`src/rtl/cpu_dbg_pkg.sv`:
```
// Shared types and width helpers for the CPU run-control / state-dump engine.
package cpu_dbg_pkg;

    // IDLE: waiting for start | RUN: core enabled | RD_ISSUE/RD_WAIT: sync read in flight
    // OUT: word offered to consumer | DONE: dump finished, results held
    typedef enum logic [2:0] {
        S_IDLE,
        S_RUN,
        S_RD_ISSUE,
        S_RD_WAIT,
        S_OUT,
        S_DONE
    } state_t;

    localparam logic DUMP_REG = 1'b0;
    localparam logic DUMP_MEM = 1'b1;

    function automatic int clog2_min1(input int n);
        int w;
        w = 1;
        while ((1 << w) < n) w = w + 1;
        return w;
    endfunction

    function automatic int max2(input int a, input int b);
        return (a > b) ? a : b;
    endfunction

endpackage

```
`src/rtl/halt_detector.sv`:
```
// Flags a halted core: pc unchanged for HALT_STABLE consecutive enabled cycles.
module halt_detector
    import cpu_dbg_pkg::*;
#(
    parameter int XLEN        = 32,
    parameter int HALT_STABLE = 4
) (
    input  logic            i_clk,
    input  logic            i_rst,
    input  logic            i_clear,
    input  logic            i_en,
    input  logic [XLEN-1:0] i_pc,
    output logic            o_halted
);

    localparam int SW = clog2_min1(HALT_STABLE + 1);
    localparam logic [SW-1:0] SW_MAX = '1;

    logic [XLEN-1:0] r_prev_pc;
    logic            r_prev_valid;
    logic [SW-1:0]   r_stable_cnt;
    logic            w_same;

    assign w_same = r_prev_valid && (i_pc == r_prev_pc);

    // Fires in the cycle whose compare brings the equal-pc run to HALT_STABLE-1.
    assign o_halted = i_en && w_same && (r_stable_cnt == SW'(HALT_STABLE - 2));

    always_ff @(posedge i_clk or posedge i_rst) begin
        if (i_rst) begin
            r_prev_pc    <= '0;
            r_prev_valid <= 1'b0;
            r_stable_cnt <= '0;
        end else if (i_clear) begin
            r_prev_valid <= 1'b0;
            r_stable_cnt <= '0;
        end else if (i_en) begin
            r_prev_pc    <= i_pc;
            r_prev_valid <= 1'b1;
            if (w_same) begin
                if (r_stable_cnt != SW_MAX) r_stable_cnt <= r_stable_cnt + SW'(1);
            end else begin
                r_stable_cnt <= '0;
            end
        end
    end

endmodule

```
`src/rtl/cpu_run_dump_ctrl.sv`:
```
// Runs a core until halt or timeout, then streams its registers and data memory
// over a valid/ready port.
module cpu_run_dump_ctrl
    import cpu_dbg_pkg::*;
#(
    parameter int XLEN           = 32,
    parameter int NREGS          = 32,
    parameter int DMEM_DEPTH     = 1024,
    parameter int TIMEOUT_CYCLES = 1000,
    parameter int HALT_STABLE    = 4,
    parameter int CW             = clog2_min1(TIMEOUT_CYCLES + 1),
    parameter int IW             = clog2_min1(max2(NREGS, DMEM_DEPTH))
) (
    input  logic            i_clk,
    input  logic            i_rst,
    input  logic            i_start,
    input  logic [XLEN-1:0] i_pc,
    output logic            o_cpu_run,
    output logic [IW-1:0]   o_reg_rd_addr,
    input  logic [XLEN-1:0] i_reg_rd_data,
    output logic [IW-1:0]   o_mem_rd_addr,
    input  logic [XLEN-1:0] i_mem_rd_data,
    output logic            o_dump_valid,
    input  logic            i_dump_ready,
    output logic [XLEN-1:0] o_dump_data,
    output logic            o_dump_is_mem,
    output logic [IW-1:0]   o_dump_index,
    output logic            o_done,
    output logic            o_timed_out,
    output logic [CW-1:0]   o_cycle_count
);

    localparam logic            HAS_MEM  = (DMEM_DEPTH > 0);
    localparam logic [CW-1:0]   CW_MAX   = '1;
    localparam logic [IW-1:0]   LAST_REG = IW'(NREGS - 1);
    localparam logic [IW-1:0]   LAST_MEM = IW'((DMEM_DEPTH > 0) ? DMEM_DEPTH - 1 : 0);

    state_t          r_state;
    logic            r_cpu_run;
    logic [IW-1:0]   r_reg_rd_addr;
    logic [IW-1:0]   r_mem_rd_addr;
    logic            r_dump_valid;
    logic [XLEN-1:0] r_dump_data;
    logic            r_dump_is_mem;
    logic [IW-1:0]   r_dump_index;
    logic            r_done;
    logic            r_timed_out;
    logic [CW-1:0]   r_cycle_count;
    logic            r_src;
    logic [IW-1:0]   r_index;

    logic            w_run;
    logic            w_start_ok;
    logic            w_halt;
    logic            w_timeout;
    logic [IW-1:0]   w_next_index;

    assign w_run        = (r_state == S_RUN);
    assign w_start_ok   = i_start && ((r_state == S_IDLE) || (r_state == S_DONE));
    assign w_timeout    = w_run && (r_cycle_count == CW'(TIMEOUT_CYCLES - 1));
    assign w_next_index = r_index + IW'(1);

    halt_detector #(
        .XLEN        (XLEN),
        .HALT_STABLE (HALT_STABLE)
    ) u_halt_detector (
        .i_clk    (i_clk),
        .i_rst    (i_rst),
        .i_clear  (w_start_ok),
        .i_en     (w_run),
        .i_pc     (i_pc),
        .o_halted (w_halt)
    );

    always_ff @(posedge i_clk or posedge i_rst) begin
        if (i_rst) begin
            r_state       <= S_IDLE;
            r_cpu_run     <= 1'b0;
            r_reg_rd_addr <= '0;
            r_mem_rd_addr <= '0;
            r_dump_valid  <= 1'b0;
            r_dump_data   <= '0;
            r_dump_is_mem <= 1'b0;
            r_dump_index  <= '0;
            r_done        <= 1'b0;
            r_timed_out   <= 1'b0;
            r_cycle_count <= '0;
            r_src         <= DUMP_REG;
            r_index       <= '0;
        end else begin
            case (r_state)
                S_IDLE, S_DONE: begin
                    if (i_start) begin
                        r_state       <= S_RUN;
                        r_cpu_run     <= 1'b1;
                        r_done        <= 1'b0;
                        r_timed_out   <= 1'b0;
                        r_cycle_count <= '0;
                    end
                end
                S_RUN: begin
                    if (r_cycle_count != CW_MAX) r_cycle_count <= r_cycle_count + CW'(1);
                    if (w_halt || w_timeout) begin
                        r_cpu_run     <= 1'b0;
                        r_timed_out   <= !w_halt;
                        r_state       <= S_RD_ISSUE;
                        r_src         <= DUMP_REG;
                        r_index       <= '0;
                        r_reg_rd_addr <= '0;
                    end
                end
                S_RD_ISSUE: begin
                    r_state <= S_RD_WAIT;
                end
                S_RD_WAIT: begin
                    r_dump_data   <= (r_src == DUMP_MEM) ? i_mem_rd_data : i_reg_rd_data;
                    r_dump_is_mem <= r_src;
                    r_dump_index  <= r_index;
                    r_dump_valid  <= 1'b1;
                    r_state       <= S_OUT;
                end
                S_OUT: begin
                    if (i_dump_ready) begin
                        r_dump_valid <= 1'b0;
                        if ((r_src == DUMP_REG) && (r_index == LAST_REG)) begin
                            if (HAS_MEM) begin
                                r_src         <= DUMP_MEM;
                                r_index       <= '0;
                                r_mem_rd_addr <= '0;
                                r_state       <= S_RD_ISSUE;
                            end else begin
                                r_done  <= 1'b1;
                                r_state <= S_DONE;
                            end
                        end else if ((r_src == DUMP_MEM) && (r_index == LAST_MEM)) begin
                            r_done  <= 1'b1;
                            r_state <= S_DONE;
                        end else begin
                            r_index <= w_next_index;
                            if (r_src == DUMP_REG) r_reg_rd_addr <= w_next_index;
                            else                   r_mem_rd_addr <= w_next_index;
                            r_state <= S_RD_ISSUE;
                        end
                    end
                end
                default: begin
                    r_state <= S_IDLE;
                end
            endcase
        end
    end

    assign o_cpu_run     = r_cpu_run;
    assign o_reg_rd_addr = r_reg_rd_addr;
    assign o_mem_rd_addr = r_mem_rd_addr;
    assign o_dump_valid  = r_dump_valid;
    assign o_dump_data   = r_dump_data;
    assign o_dump_is_mem = r_dump_is_mem;
    assign o_dump_index  = r_dump_index;
    assign o_done        = r_done;
    assign o_timed_out   = r_timed_out;
    assign o_cycle_count = r_cycle_count;

endmodule

```
`config.mk`:
```
export PLATFORM = ihp-sg13g2
export DESIGN_NAME = cpu_run_dump_ctrl
export DESIGN_NICKNAME = d
export VERILOG_FILES = /design/src/rtl/cpu_dbg_pkg.sv /design/src/rtl/halt_detector.sv /design/src/rtl/cpu_run_dump_ctrl.sv
export SDC_FILE = /design/constraint.sdc
export NUM_CORES = 1
export LEC_CHECK = 0
export BUFFER_PORTS_ARGS = -buffer_cell sg13g2_buf_4
export CAP_MARGIN = 40
export CORE_MARGIN = 18
export CORE_UTILIZATION = 54
export DETAILED_ROUTE_END_ITERATION = 10
export GPL_TIMING_DRIVEN = 0
export PLACE_DENSITY = 0.81
export SYNTH_ARGS = -nofsm -noshare
export SYNTH_HDL_FRONTEND = slang
export SYNTH_SLANG_ARGS = --single-unit
```
`constraint.sdc`:
```
create_clock -name i_clk -period 3.9 [get_ports i_clk]
set_input_delay 0.78 -clock i_clk [delete_from_list [all_inputs] [get_ports i_clk]]
set_output_delay 0.78 -clock i_clk [all_outputs]
set_load 0.02 [all_outputs]
```
==> results.yml, run 1 <==
status:
  status: "complete, but fails checks"
  violations: "fanout limit"
clock_tree:
  clockBufferDepth: 3
  cts_max_level: 5
  clk_root_buffer_cell: "buf_8"
  cts_tree: "done"
  cts-resized-gates: 0
  cts_hold_buf: 0
  clock_sinks: 127
  clk_pin_slew_ps: 20
  postCtsSetupBuffers: 0
  clock_latency_ps: 360
  numCtsBuffers: 49
cells_and_area:
  fin_cells: 884
  nNetsFinal: 985
  mostFrequentLayoutCells: "179 x buf_4, 127 x dfrbpq_1, 72 x buf_1"
  drive_gt1_frac: 0.2930
  design_area_um2: 15730
  final_common_cell: "buf_4"
  diodes: 0
  final_core_util: 0.7605
  n_fill_cell: 807
  area_growth_syn_to_layout_pct: 39.25
drt:
  vias: 5433
  vias_per_cell: 6.146
  metal2Wirelength_mm: 14.82
  drt_iter0_drc: 279
  wl_metal4_um: 908
  drc: 0
  routed_wl_mm: 26.77
  wl_metal3_mm: 11.04
  ant_nets: 0
  dr.pass1.iters: 4
  routedWlPerCell_um: 30.28
worst_setup_path:
  critPathArrivalTime_ps: 2320
  r2r_setup_slack_ps: 2080
  crit_chain: "buf_4 > xnor2_1 > nand4_1 > nor4_2 > nand4_1 > buf_4 > o21ai_1 > buf_8 > buf_1 > mux2_1"
  cp-start-kind: "primary input"
  crit_family: "simple AND/OR/NAND/NOR gates"
  crit_required_ps: 4140
  max_stage_delay_ps: 220
  critPathMaxFanout: 8
  cp_num_buf_inv: 4
  worst_path_max_delay_cell: "nor4_2"
  worst-setup-path-type: "primary input to register"
  setup.worst_path.end_class: "register"
timing:
  finalCritPeriodShare: 0.5328
  maxSlewHeadroom: 0.8571
  drv_slew: 0
  skew_ps: 6.917
  tns_ps: 0
  fmax_mhz: 481.3
  drv_fanout: 1
  hold_viol: 0
  worst_pin_slew_ps: 358.4
  fin_crit_ps: 2078
  finalSetupViolCount: 0
  rsz0062_at_grt: "no"
yosys:
  synth_cells: 607
  synth.top_cell.area_share: 0.5508
  yosys_warnings: 1
  synth_largest_area_cell: "dfrbpq_1"
  ys_types: 35
  avgSynthCellArea_um2: 18.61
  synth_fp_nets: 707
  yosysSeqAreaShare: 0.5508
  synth-seq-cells: 127
  synthTopCellsByArea: "dfrbpq_1 55%, mux2_1 8.2%, o21ai_1 5.2%"
  netlist_area_um2: 11300
power:
  peakVddDrop_mv: 4.949
  power_mw: 4.398
  p_leak_nw: 470.4
  p_per_area_nw_per_um2: 279.6
placed_design:
  hpwl_mm: 20.58
  placedCellCount: 834
  dpl_cell_area_um2: 14220
  io_buffers: 176
  finalWeightedCongestion: 0.5698
floorplanning:
  boundaryPins: 177
  taps: 0
  core_area_um2: 20680
  die_y_um: 180.6
  die_area_um2: 32630
  die_w_um: 180.6
  initial_core_util: 0.5461
  rows: 38
global_routing:
  grt_pass1_wl_mm: 41.57
  first_global_vias: 5662
  antenna_found_initial: 0
  gr-total-overflow: 0
  grt_use_total: 0.1113
  grt_max_degree: 17
run:
  maxCapViolations: 0
worst_hold_path:
  hold_class: "register to register"
-- worst paths after layout --
| check | cells after the start | startpoint | end |
|---|---|---|---|
| worst min register to register | 2 | o_mem_rd_addr[7]$_DFFE_PP0P_ | o_mem_rd_addr[7]$_DFFE_PP0P_ |
| max in group asynchronous | 7 | i_rst | u_halt_detector.r_prev_pc[2]$_DFFE_PP0P_ |
| worst max register to register | 9 | u_halt_detector.r_prev_pc[2]$_DFFE_PP0P_ | o_reg_rd_addr[8]$_DFFE_PP0P_ |
| worst min-delay path | 2 | o_mem_rd_addr[7]$_DFFE_PP0P_ | o_mem_rd_addr[7]$_DFFE_PP0P_ |
| min in group asynchronous | 4 | i_rst | o_dump_data[31]$_DFFE_PP0P_ |
| worst max-delay path | 10 | i_pc[2] | o_reg_rd_addr[8]$_DFFE_PP0P_ |
-- registers in the layout (all words and copies together) (netlist names) --
register and count:
r_state 3, o_timed_out 1, o_dump_index 10, r_src 1, u_halt_detector.r_prev_valid 1, o_cpu_run 1, o_cycle_count 10, u_halt_detector.r_prev_pc 32
o_reg_rd_addr 10, o_dump_is_mem 1, r_index 10, o_done 1, u_halt_detector.r_stable_cnt 3, o_mem_rd_addr 10, o_dump_data 32, o_dump_valid 1
-- metrics by stage --
stage                     worst slack [ps]  hold WS, ps
after floorplan                      739.8        292.4
after global placement              -66.32        274.8
after detailed placement              1477        277.0
after CTS                             1821        286.1
after global routing                  1736        300.4
final                                 1822        285.4
-- report_power, final --
group          switching (mW)  internal (mW)  total (mW)
clock                   0.490           1.21        1.70
sequential             0.0942           1.97        2.06
combinational           0.301          0.330       0.631
total                   0.885           3.51        4.40
-- synth_stat cells, drive strengths merged --
cell type and instances:
nand3b 2, nor4 6, xor2 9, or2 8
inv 17, o21ai 65, nand4 11, and2 36
buf 34, dfrbpq 127, nor2 36, nor2b 4
a22oi 4, nand3 18, a221oi 2, mux2 51
or3 2, a21oi 44, xnor2 29, nand2 65
nor3 9, a21o 2, or4 2, and4 1
nand2b 23
-- final cells by class --
type	count	area (um^2)	share of cell area
Sequential cell	127	6222	0.3955
Multi-Input combinational cell	429	4556	0.2896
Timing Repair Buffer	227	2925	0.1859
Clock buffer	49	1504	0.09562
Buffer	34	424.6	0.02699
Inverter	17	94.35	0.005998
Clock inverter	1	5.443	0.0003460
-- worst reg2reg max path: cells and delay by family, from the launching register on --
family                    cells  stage delay [ps]
buffers and inverters         3              460
and+or+nand+nor               3              560
AOI/OAI and AO/OA             1              130
DFF                           1              210
xor gates and xnor gates      1              120
muxes                         1              220
-- per-layer routing --
metal	part of all wire	vias to the layer above	track usage
Metal3	0.41	125	0.1622
Metal1	-	2720	-
Metal2	0.55	2588	0.2972
Metal4	0.034	0	0.002051
Metal5	0	-	0
-- cell families after synthesis --
group | after synthesis | synth area share
multiplexers | 51 | 0.08192
buffers and inverters | 51 | 0.04594
flip-flops | 127 | 0.5508
XOR/XNOR | 38 | 0.04883
AO/OA/AOI/OAI | 117 | 0.09620
AND/OR/NAND/NOR | 223 | 0.1764
Power figures use the tool's default switching activity.
==> inputs of run 2 (changes only) <==
--- a/config.mk
+++ b/config.mk
@@ -8,10 +8,10 @@
 export BUFFER_PORTS_ARGS = -buffer_cell sg13g2_buf_4
 export CAP_MARGIN = 40
 export CORE_MARGIN = 18
-export CORE_UTILIZATION = 54
+export CORE_UTILIZATION = 49
 export DETAILED_ROUTE_END_ITERATION = 10
 export GPL_TIMING_DRIVEN = 0
-export PLACE_DENSITY = 0.81
+export PLACE_DENSITY = 0.78
 export SYNTH_ARGS = -nofsm -noshare
 export SYNTH_HDL_FRONTEND = slang
 export SYNTH_SLANG_ARGS = --single-unit
==> constraint.sdc (replaced) <==
create_clock -name i_clk -period 1.8 [get_ports i_clk]
set_input_delay 0.36 -clock i_clk [delete_from_list [all_inputs] [get_ports i_clk]]
set_output_delay 0.36 -clock i_clk [all_outputs]
set_load 0.02 [all_outputs]
==> run 2 against run 1 <==
The flow still finishes with violations (fanout limit). Via count down 1.6%. Sequential power is 120% higher. Worst hold slack worse by 110 ps. Clock skew increased by 9.5 ps. Non-clock buffer count rose by 1. Sequential share of layout area fell by 0.10 points. Register-to-register slack got worse by 1900 ps. Critical path depth unchanged. Utilization decreased by 5.3 points. Worst setup slack got worse by 1700 ps. Combinational power increased by 110%. Power up 120%.
==> results.yml, run 2 (synthesized netlist as in run 1, its figures left out) <==
status:
  status: "complete, but fails checks"
  violations: "fanout limit"
cells_and_area:
  mostFrequentLayoutCells: "180 x buf_4, 127 x dfrbpq_1, 69 x buf_1"
  final_core_util: 0.7075
  multi_input_area_um2: 4574
  area_growth_syn_to_layout_pct: 39.61
  fin_cells: 885
  final_common_cell: "buf_4"
  nNetsFinal: 986
  drive_gt1_frac: 0.3006
  design_area_um2: 15770
  ff_latch_area_um2: 6222
  n_fill_cell: 958
  diodes: 0
power:
  p_per_area_nw_per_um2: 602.1
  peakVddDrop_mv: 12.19
  p_leak_nw: 561.9
clock_tree:
  clk_root_buffer_cell: "buf_8"
  cts_hold_buf: 0
  cts_tree: "done"
  numCtsBuffers: 49
  clk_pin_slew_ps: 20
  clock_latency_ps: 380
  clockBufferDepth: 3
  clock_sinks: 127
  cts_max_level: 5
placed_design:
  io_buffers: 176
  finalWeightedCongestion: 0.5958
  placedCellCount: 834
  hpwl_mm: 20.79
  dpl_cell_area_um2: 14220
floorplanning:
  die_y_um: 187.8
  initial_core_util: 0.5068
  die_w_um: 187.8
  core_area_um2: 22290
  die_area_um2: 35280
  taps: 0
  rows: 39
  boundaryPins: 177
worst_setup_path:
  critPathArrivalTime_ps: 1880
  crit_required_ps: 2030
  cp-start-kind: "register"
  reg2reg_depth: 10
  r2r_setup_slack_ps: 150
  setup.worst_path.end_class: "register"
  rr_endpoint: "o_mem_rd_addr[6]$_DFFE_PP0P_"
  critPathMaxFanout: 8
  r2r-start: "r_index[5]$_DFFE_PP0P_"
  worst-setup-path-type: "register to register"
drt:
  dr.pass1.iters: 4
  routedWlPerCell_um: 29.59
  vias_per_cell: 6.043
  drc: 0
  routed_wl_mm: 26.19
  vias: 5348
  ant_nets: 0
  drt_iter0_drc: 278
worst_hold_path:
  hold_class: "primary input to register"
  whs_path_depth: 2
  min_to: "u_halt_detector.r_prev_pc[0]$_DFFE_PP0P_"
  hold_start: "i_pc[0]"
timing:
  finalCritPeriodShare: 0.9188
  maxSlewHeadroom: 0.8808
  drv_fanout: 1
  skew_ps: 16.40
  hold_viol: 0
  worst_pin_slew_ps: 298.8
  drv_slew: 0
  fmax_mhz: 604.6
  finalSetupViolCount: 0
  fin_crit_ps: 1654
global_routing:
  grt_use_total: 0.1006
  grt_pass1_wl_mm: 40.48
  gr-total-overflow: 0
  first_global_vias: 5614
  grt_max_degree: 17
  antenna_found_initial: 0
run:
  maxCapViolations: 0
## run 2: cell types whose count changed in the layout (fill, tap and decap cells not counted), sizes merged
cell | before | now
buf | 310 | 311
## run 2: cell type report
cell class | count | area share
timing repair buffer | 228 | 0.1867
multi-input combinational | 429 | 0.2900
inverter | 17 | 0.006098
clock inverter | 1 | 0.0003451
clock buffer | 49 | 0.09537
sequential | 127 | 0.3945
buffer | 34 | 0.02692
## run 2: timing repair
item,in CTS,in global routing
resized for setup,1,6
pin swaps,0,2
setup endpoints to repair,8,24
setup buffers,0,1
gates cloned,0,0
hold endpoints to repair,0,0
## run 2: power breakdown
group | switching [mW] | total [mW] | internal, mW
logic | 0.639 | 1.35 | 0.715
registers | 0.200 | 4.47 | 4.27
clock network | 1.04 | 3.67 | 2.63
## run 2: routing by layer
metal   vias up  GRT usage  wire length [um]
Metal5        -          0                 0
Metal4        0   0.003507               680
Metal1     2732          -                 -
Metal2     2490     0.2582             14190
Metal3      126     0.1533             11320
## run 2: how the worst max path moves through the flow
| stage | startpoint | end | slack, ps | cells after the start |
|---|---|---|---|---|
| 3_5_place_dp | i_pc[15] | o_reg_rd_addr[2]$_DFFE_PP0P_ | -220 | 10 |
| 4_1_cts | u_halt_detector.r_prev_pc[15]$_DFFE_PP0P_ | o_reg_rd_addr[2]$_DFFE_PP0P_ | 5 | 9 |
| 6_report | r_index[5]$_DFFE_PP0P_ | o_mem_rd_addr[6]$_DFFE_PP0P_ | 150 | 10 |
| 5_1_grt | r_src$_DFFE_PP0P_ | o_mem_rd_addr[4]$_DFFE_PP0P_ | -4 | 10 |
| 3_3_place_gp | i_rst | o_reg_rd_addr[6]$_DFFE_PP0P_ | -360 | 2 |
| 2_1_floorplan | i_rst | o_cpu_run$_DFFE_PP0P_ | 120 | 1 |
## run 2: critical path: stages, from the launching register on
cell      delay (ps)
dfrbpq_1         170
buf_4             80
buf_1            160
nand3_1          150
nor4_2           210
nor2_2           150
o21ai_1          160
buf_8            150
buf_2            160
nand2_2           70
o21ai_1           40
## run 2: stage by stage
| step | power [mW] | worst slack, ps | setup TNS, ps | hold WS, ps |
|---|---|---|---|---|
| 6_report | 9.495 | 146.1 | 0 | 179.3 |
| 5_1_grt | 9.828 | -3.877 | -4.554 | 126.1 |
| 4_1_cts | 9.523 | 4.536 | 0 | 176.4 |
| 3_3_place_gp | 5.766 | -360.0 | -41360 | 273.7 |
| 3_5_place_dp | 5.842 | -215.3 | -2585 | 279.2 |
| 2_1_floorplan | 5.205 | 119.8 | 0 | 292.4 |
==> inputs of run 3 (changes only) <==
--- a/config.mk
+++ b/config.mk
@@ -12,6 +12,7 @@
 export DETAILED_ROUTE_END_ITERATION = 10
 export GPL_TIMING_DRIVEN = 0
 export PLACE_DENSITY = 0.78
+export RECOVER_POWER = 100
 export SYNTH_ARGS = -nofsm -noshare
 export SYNTH_HDL_FRONTEND = slang
 export SYNTH_SLANG_ARGS = --single-unit
==> run 3 against run 2 <==
The flow still finishes with violations (fanout limit). Combinational power fell by 9.6%. Utilization fell by 2.5 points. Sequential share of layout area rose by 1.5 points. Final cell count did not move. Power fell by 1.6%. Clock power barely moved. Worst setup slack improved by 11 ps. Maximum frequency rose by 0.66%. Critical path type unchanged. Critical endpoint unchanged.
==> results.yml, run 3 (synthesized netlist as in run 1, its figures left out) <==
timing:
  skew_ps: 17.20
  maxSlewHeadroom: 0.8809
  fin_crit_ps: 1643
  drv_fanout: 1
  finalCritPeriodShare: 0.9128
  holdWs_ps: 179.0
  drv_slew: 0
  hold_viol: 0
  fmax_mhz: 608.6
  finalSetupViolCount: 0
  worst_pin_slew_ps: 298.7
floorplanning:
  taps: 0
  boundaryPins: 177
  die_w_um: 187.8
  rows: 39
  die_y_um: 187.8
  initial_core_util: 0.5068
  core_area_um2: 22290
  die_area_um2: 35280
cells_and_area:
  mostFrequentLayoutCells: "146 x buf_1, 127 x dfrbpq_1, 102 x buf_4"
  fin_cells: 885
  final_common_cell: "buf_1"
  area_growth_syn_to_layout_pct: 34.61
  drive_gt1_frac: 0.2102
  nNetsFinal: 986
  design_area_um2: 15210
  n_fill_cell: 1018
  diodes: 0
drt:
  wl_metal3_mm: 11.25
  drt_iter0_drc: 306
  metal2Wirelength_mm: 14.42
  routedWlPerCell_um: 29.61
  vias: 5337
  dr.pass1.iters: 4
  vias_per_cell: 6.031
  drc: 0
  wl_metal4_um: 539
  routed_wl_mm: 26.21
  ant_nets: 0
clock_tree:
  clock_sinks: 127
  clock_latency_ps: 380
  clk_root_buffer_cell: "buf_8"
  clockBufferDepth: 3
  cts_max_level: 5
  numCtsBuffers: 49
  cts_tree: "done"
  clk_pin_slew_ps: 20
  cts_hold_buf: 0
power:
  p_leak_nw: 577.7
  p_sw_mw: 1.868
  pwr-share-seq: 0.477
  peakVddDrop_mv: 12.12
  comb_power_share: 0.131
  power_mw: 9.346
  p_per_area_nw_per_um2: 614.6
  p_int_mw: 7.478
  swShare: 0.1998
  pwr-share-clk: 0.393
status:
  status: "complete, but fails checks"
  violations: "fanout limit"
worst_setup_path:
  worst_path_max_delay_cell: "nor4_2"
  max_stage_delay_ps: 210
  worst-setup-path-type: "register to register"
  setup.worst_path.end_class: "register"
  cp_num_buf_inv: 4
  crit_family: "simple AND/OR/NAND/NOR gates"
  critical_path.most_common_cell: "o21ai_1"
  crit_chain: "buf_4 > buf_1 > nand3_1 > nor4_2 > nor2_2 > o21ai_1 > buf_8 > buf_2 > nand2_2 > o21ai_1"
  crit_required_ps: 2030
  critPathArrivalTime_ps: 1870
  critPathMaxFanout: 8
  cp-start-kind: "register"
global_routing:
  grt_use_total: 0.1006
  first_global_vias: 5614
  grt_max_degree: 17
  antenna_found_initial: 0
  grt_pass1_wl_mm: 40.48
  gr-total-overflow: 0
placed_design:
  hpwl_mm: 20.79
  finalWeightedCongestion: 0.5958
  io_buffers: 176
  dpl_cell_area_um2: 14220
  placedCellCount: 834
worst_hold_path:
  hold_class: "primary input to register"
run:
  maxCapViolations: 0
run 3: cell count changes in the layout (fill, tap and decap cells not counted), sizes merged:
cell	previous run	this run
buf	311	310
dlygate4sd2	0	1
run 3: area by class of cell:
class / count / area, um^2 / area share
Buffer: 34 / 424.6 / 0.02792
Sequential cell: 127 / 6222 / 0.4091
Clock inverter: 1 / 5.443 / 0.0003580
Multi-Input combinational cell: 429 / 4570 / 0.3006
Inverter: 17 / 94.35 / 0.006205
Clock buffer: 49 / 1504 / 0.09891
Timing Repair Buffer: 228 / 2386 / 0.1569
run 3: worst register-to-register path, delay by kind of cell, from the launching register on:
family                 cells  stage delay (ps)
AO/OA/AOI/OAI              2              190
buffers and inverters      4              550
flip-flops                 1              170
AND/OR/NAND/NOR            4              590
run 3: routing by layer:
metal / vias to the layer above / GRT usage / share of wire
Metal5: - / 0 / 0
Metal4: 0 / 0.003507 / 0.021
Metal3: 96 / 0.1533 / 0.43
Metal2: 2507 / 0.2582 / 0.55
Metal1: 2734 / - / -
run 3: power by group through the flow:
stage                     Combinational (mW)  Clock (mW)  Sequential, mW
after floorplan                        0.638           0            4.57
after CTS                               1.36        3.69            4.47
after global placement                  1.28           0            4.48
final                                   1.22        3.67            4.45
after detailed placement                1.35           0            4.49
after global routing                    1.33        3.85            4.49
run 3: path summary, 6_finish.rpt:
path,start,end,slack [ps],cells past startpoint
max,r_index[5]$_DFFE_PP0P_,o_mem_rd_addr[6]$_DFFE_PP0P_,160,10
min reg2reg,o_mem_rd_addr[1]$_DFFE_PP0P_,o_mem_rd_addr[1]$_DFFE_PP0P_,280,2
min,i_pc[0],u_halt_detector.r_prev_pc[0]$_DFFE_PP0P_,180,2
max reg2reg,r_index[5]$_DFFE_PP0P_,o_mem_rd_addr[6]$_DFFE_PP0P_,160,10
max in group asynchronous,i_rst,o_reg_rd_addr[2]$_DFFE_PP0P_,610,6
min in group asynchronous,i_rst,r_src$_DFFE_PP0P_,620,4
run 3: what timing repair did:
item                       in CTS  in global routing
setup endpoints to repair       8                 24
setup buffers                   0                  1
resized for setup               1                  6
pin swaps                       0                  2
run 3: through the flow:
step                      utilization  setup slack (ps)  TNS, ps
after floorplan                     -             119.8        0
after global placement         0.6215            -360.0   -41360
after detailed placement       0.6381            -215.3    -2585
after CTS                      0.7059             4.536        0
after global routing           0.6822            -3.877   -4.554
final                          0.6822             157.0        0
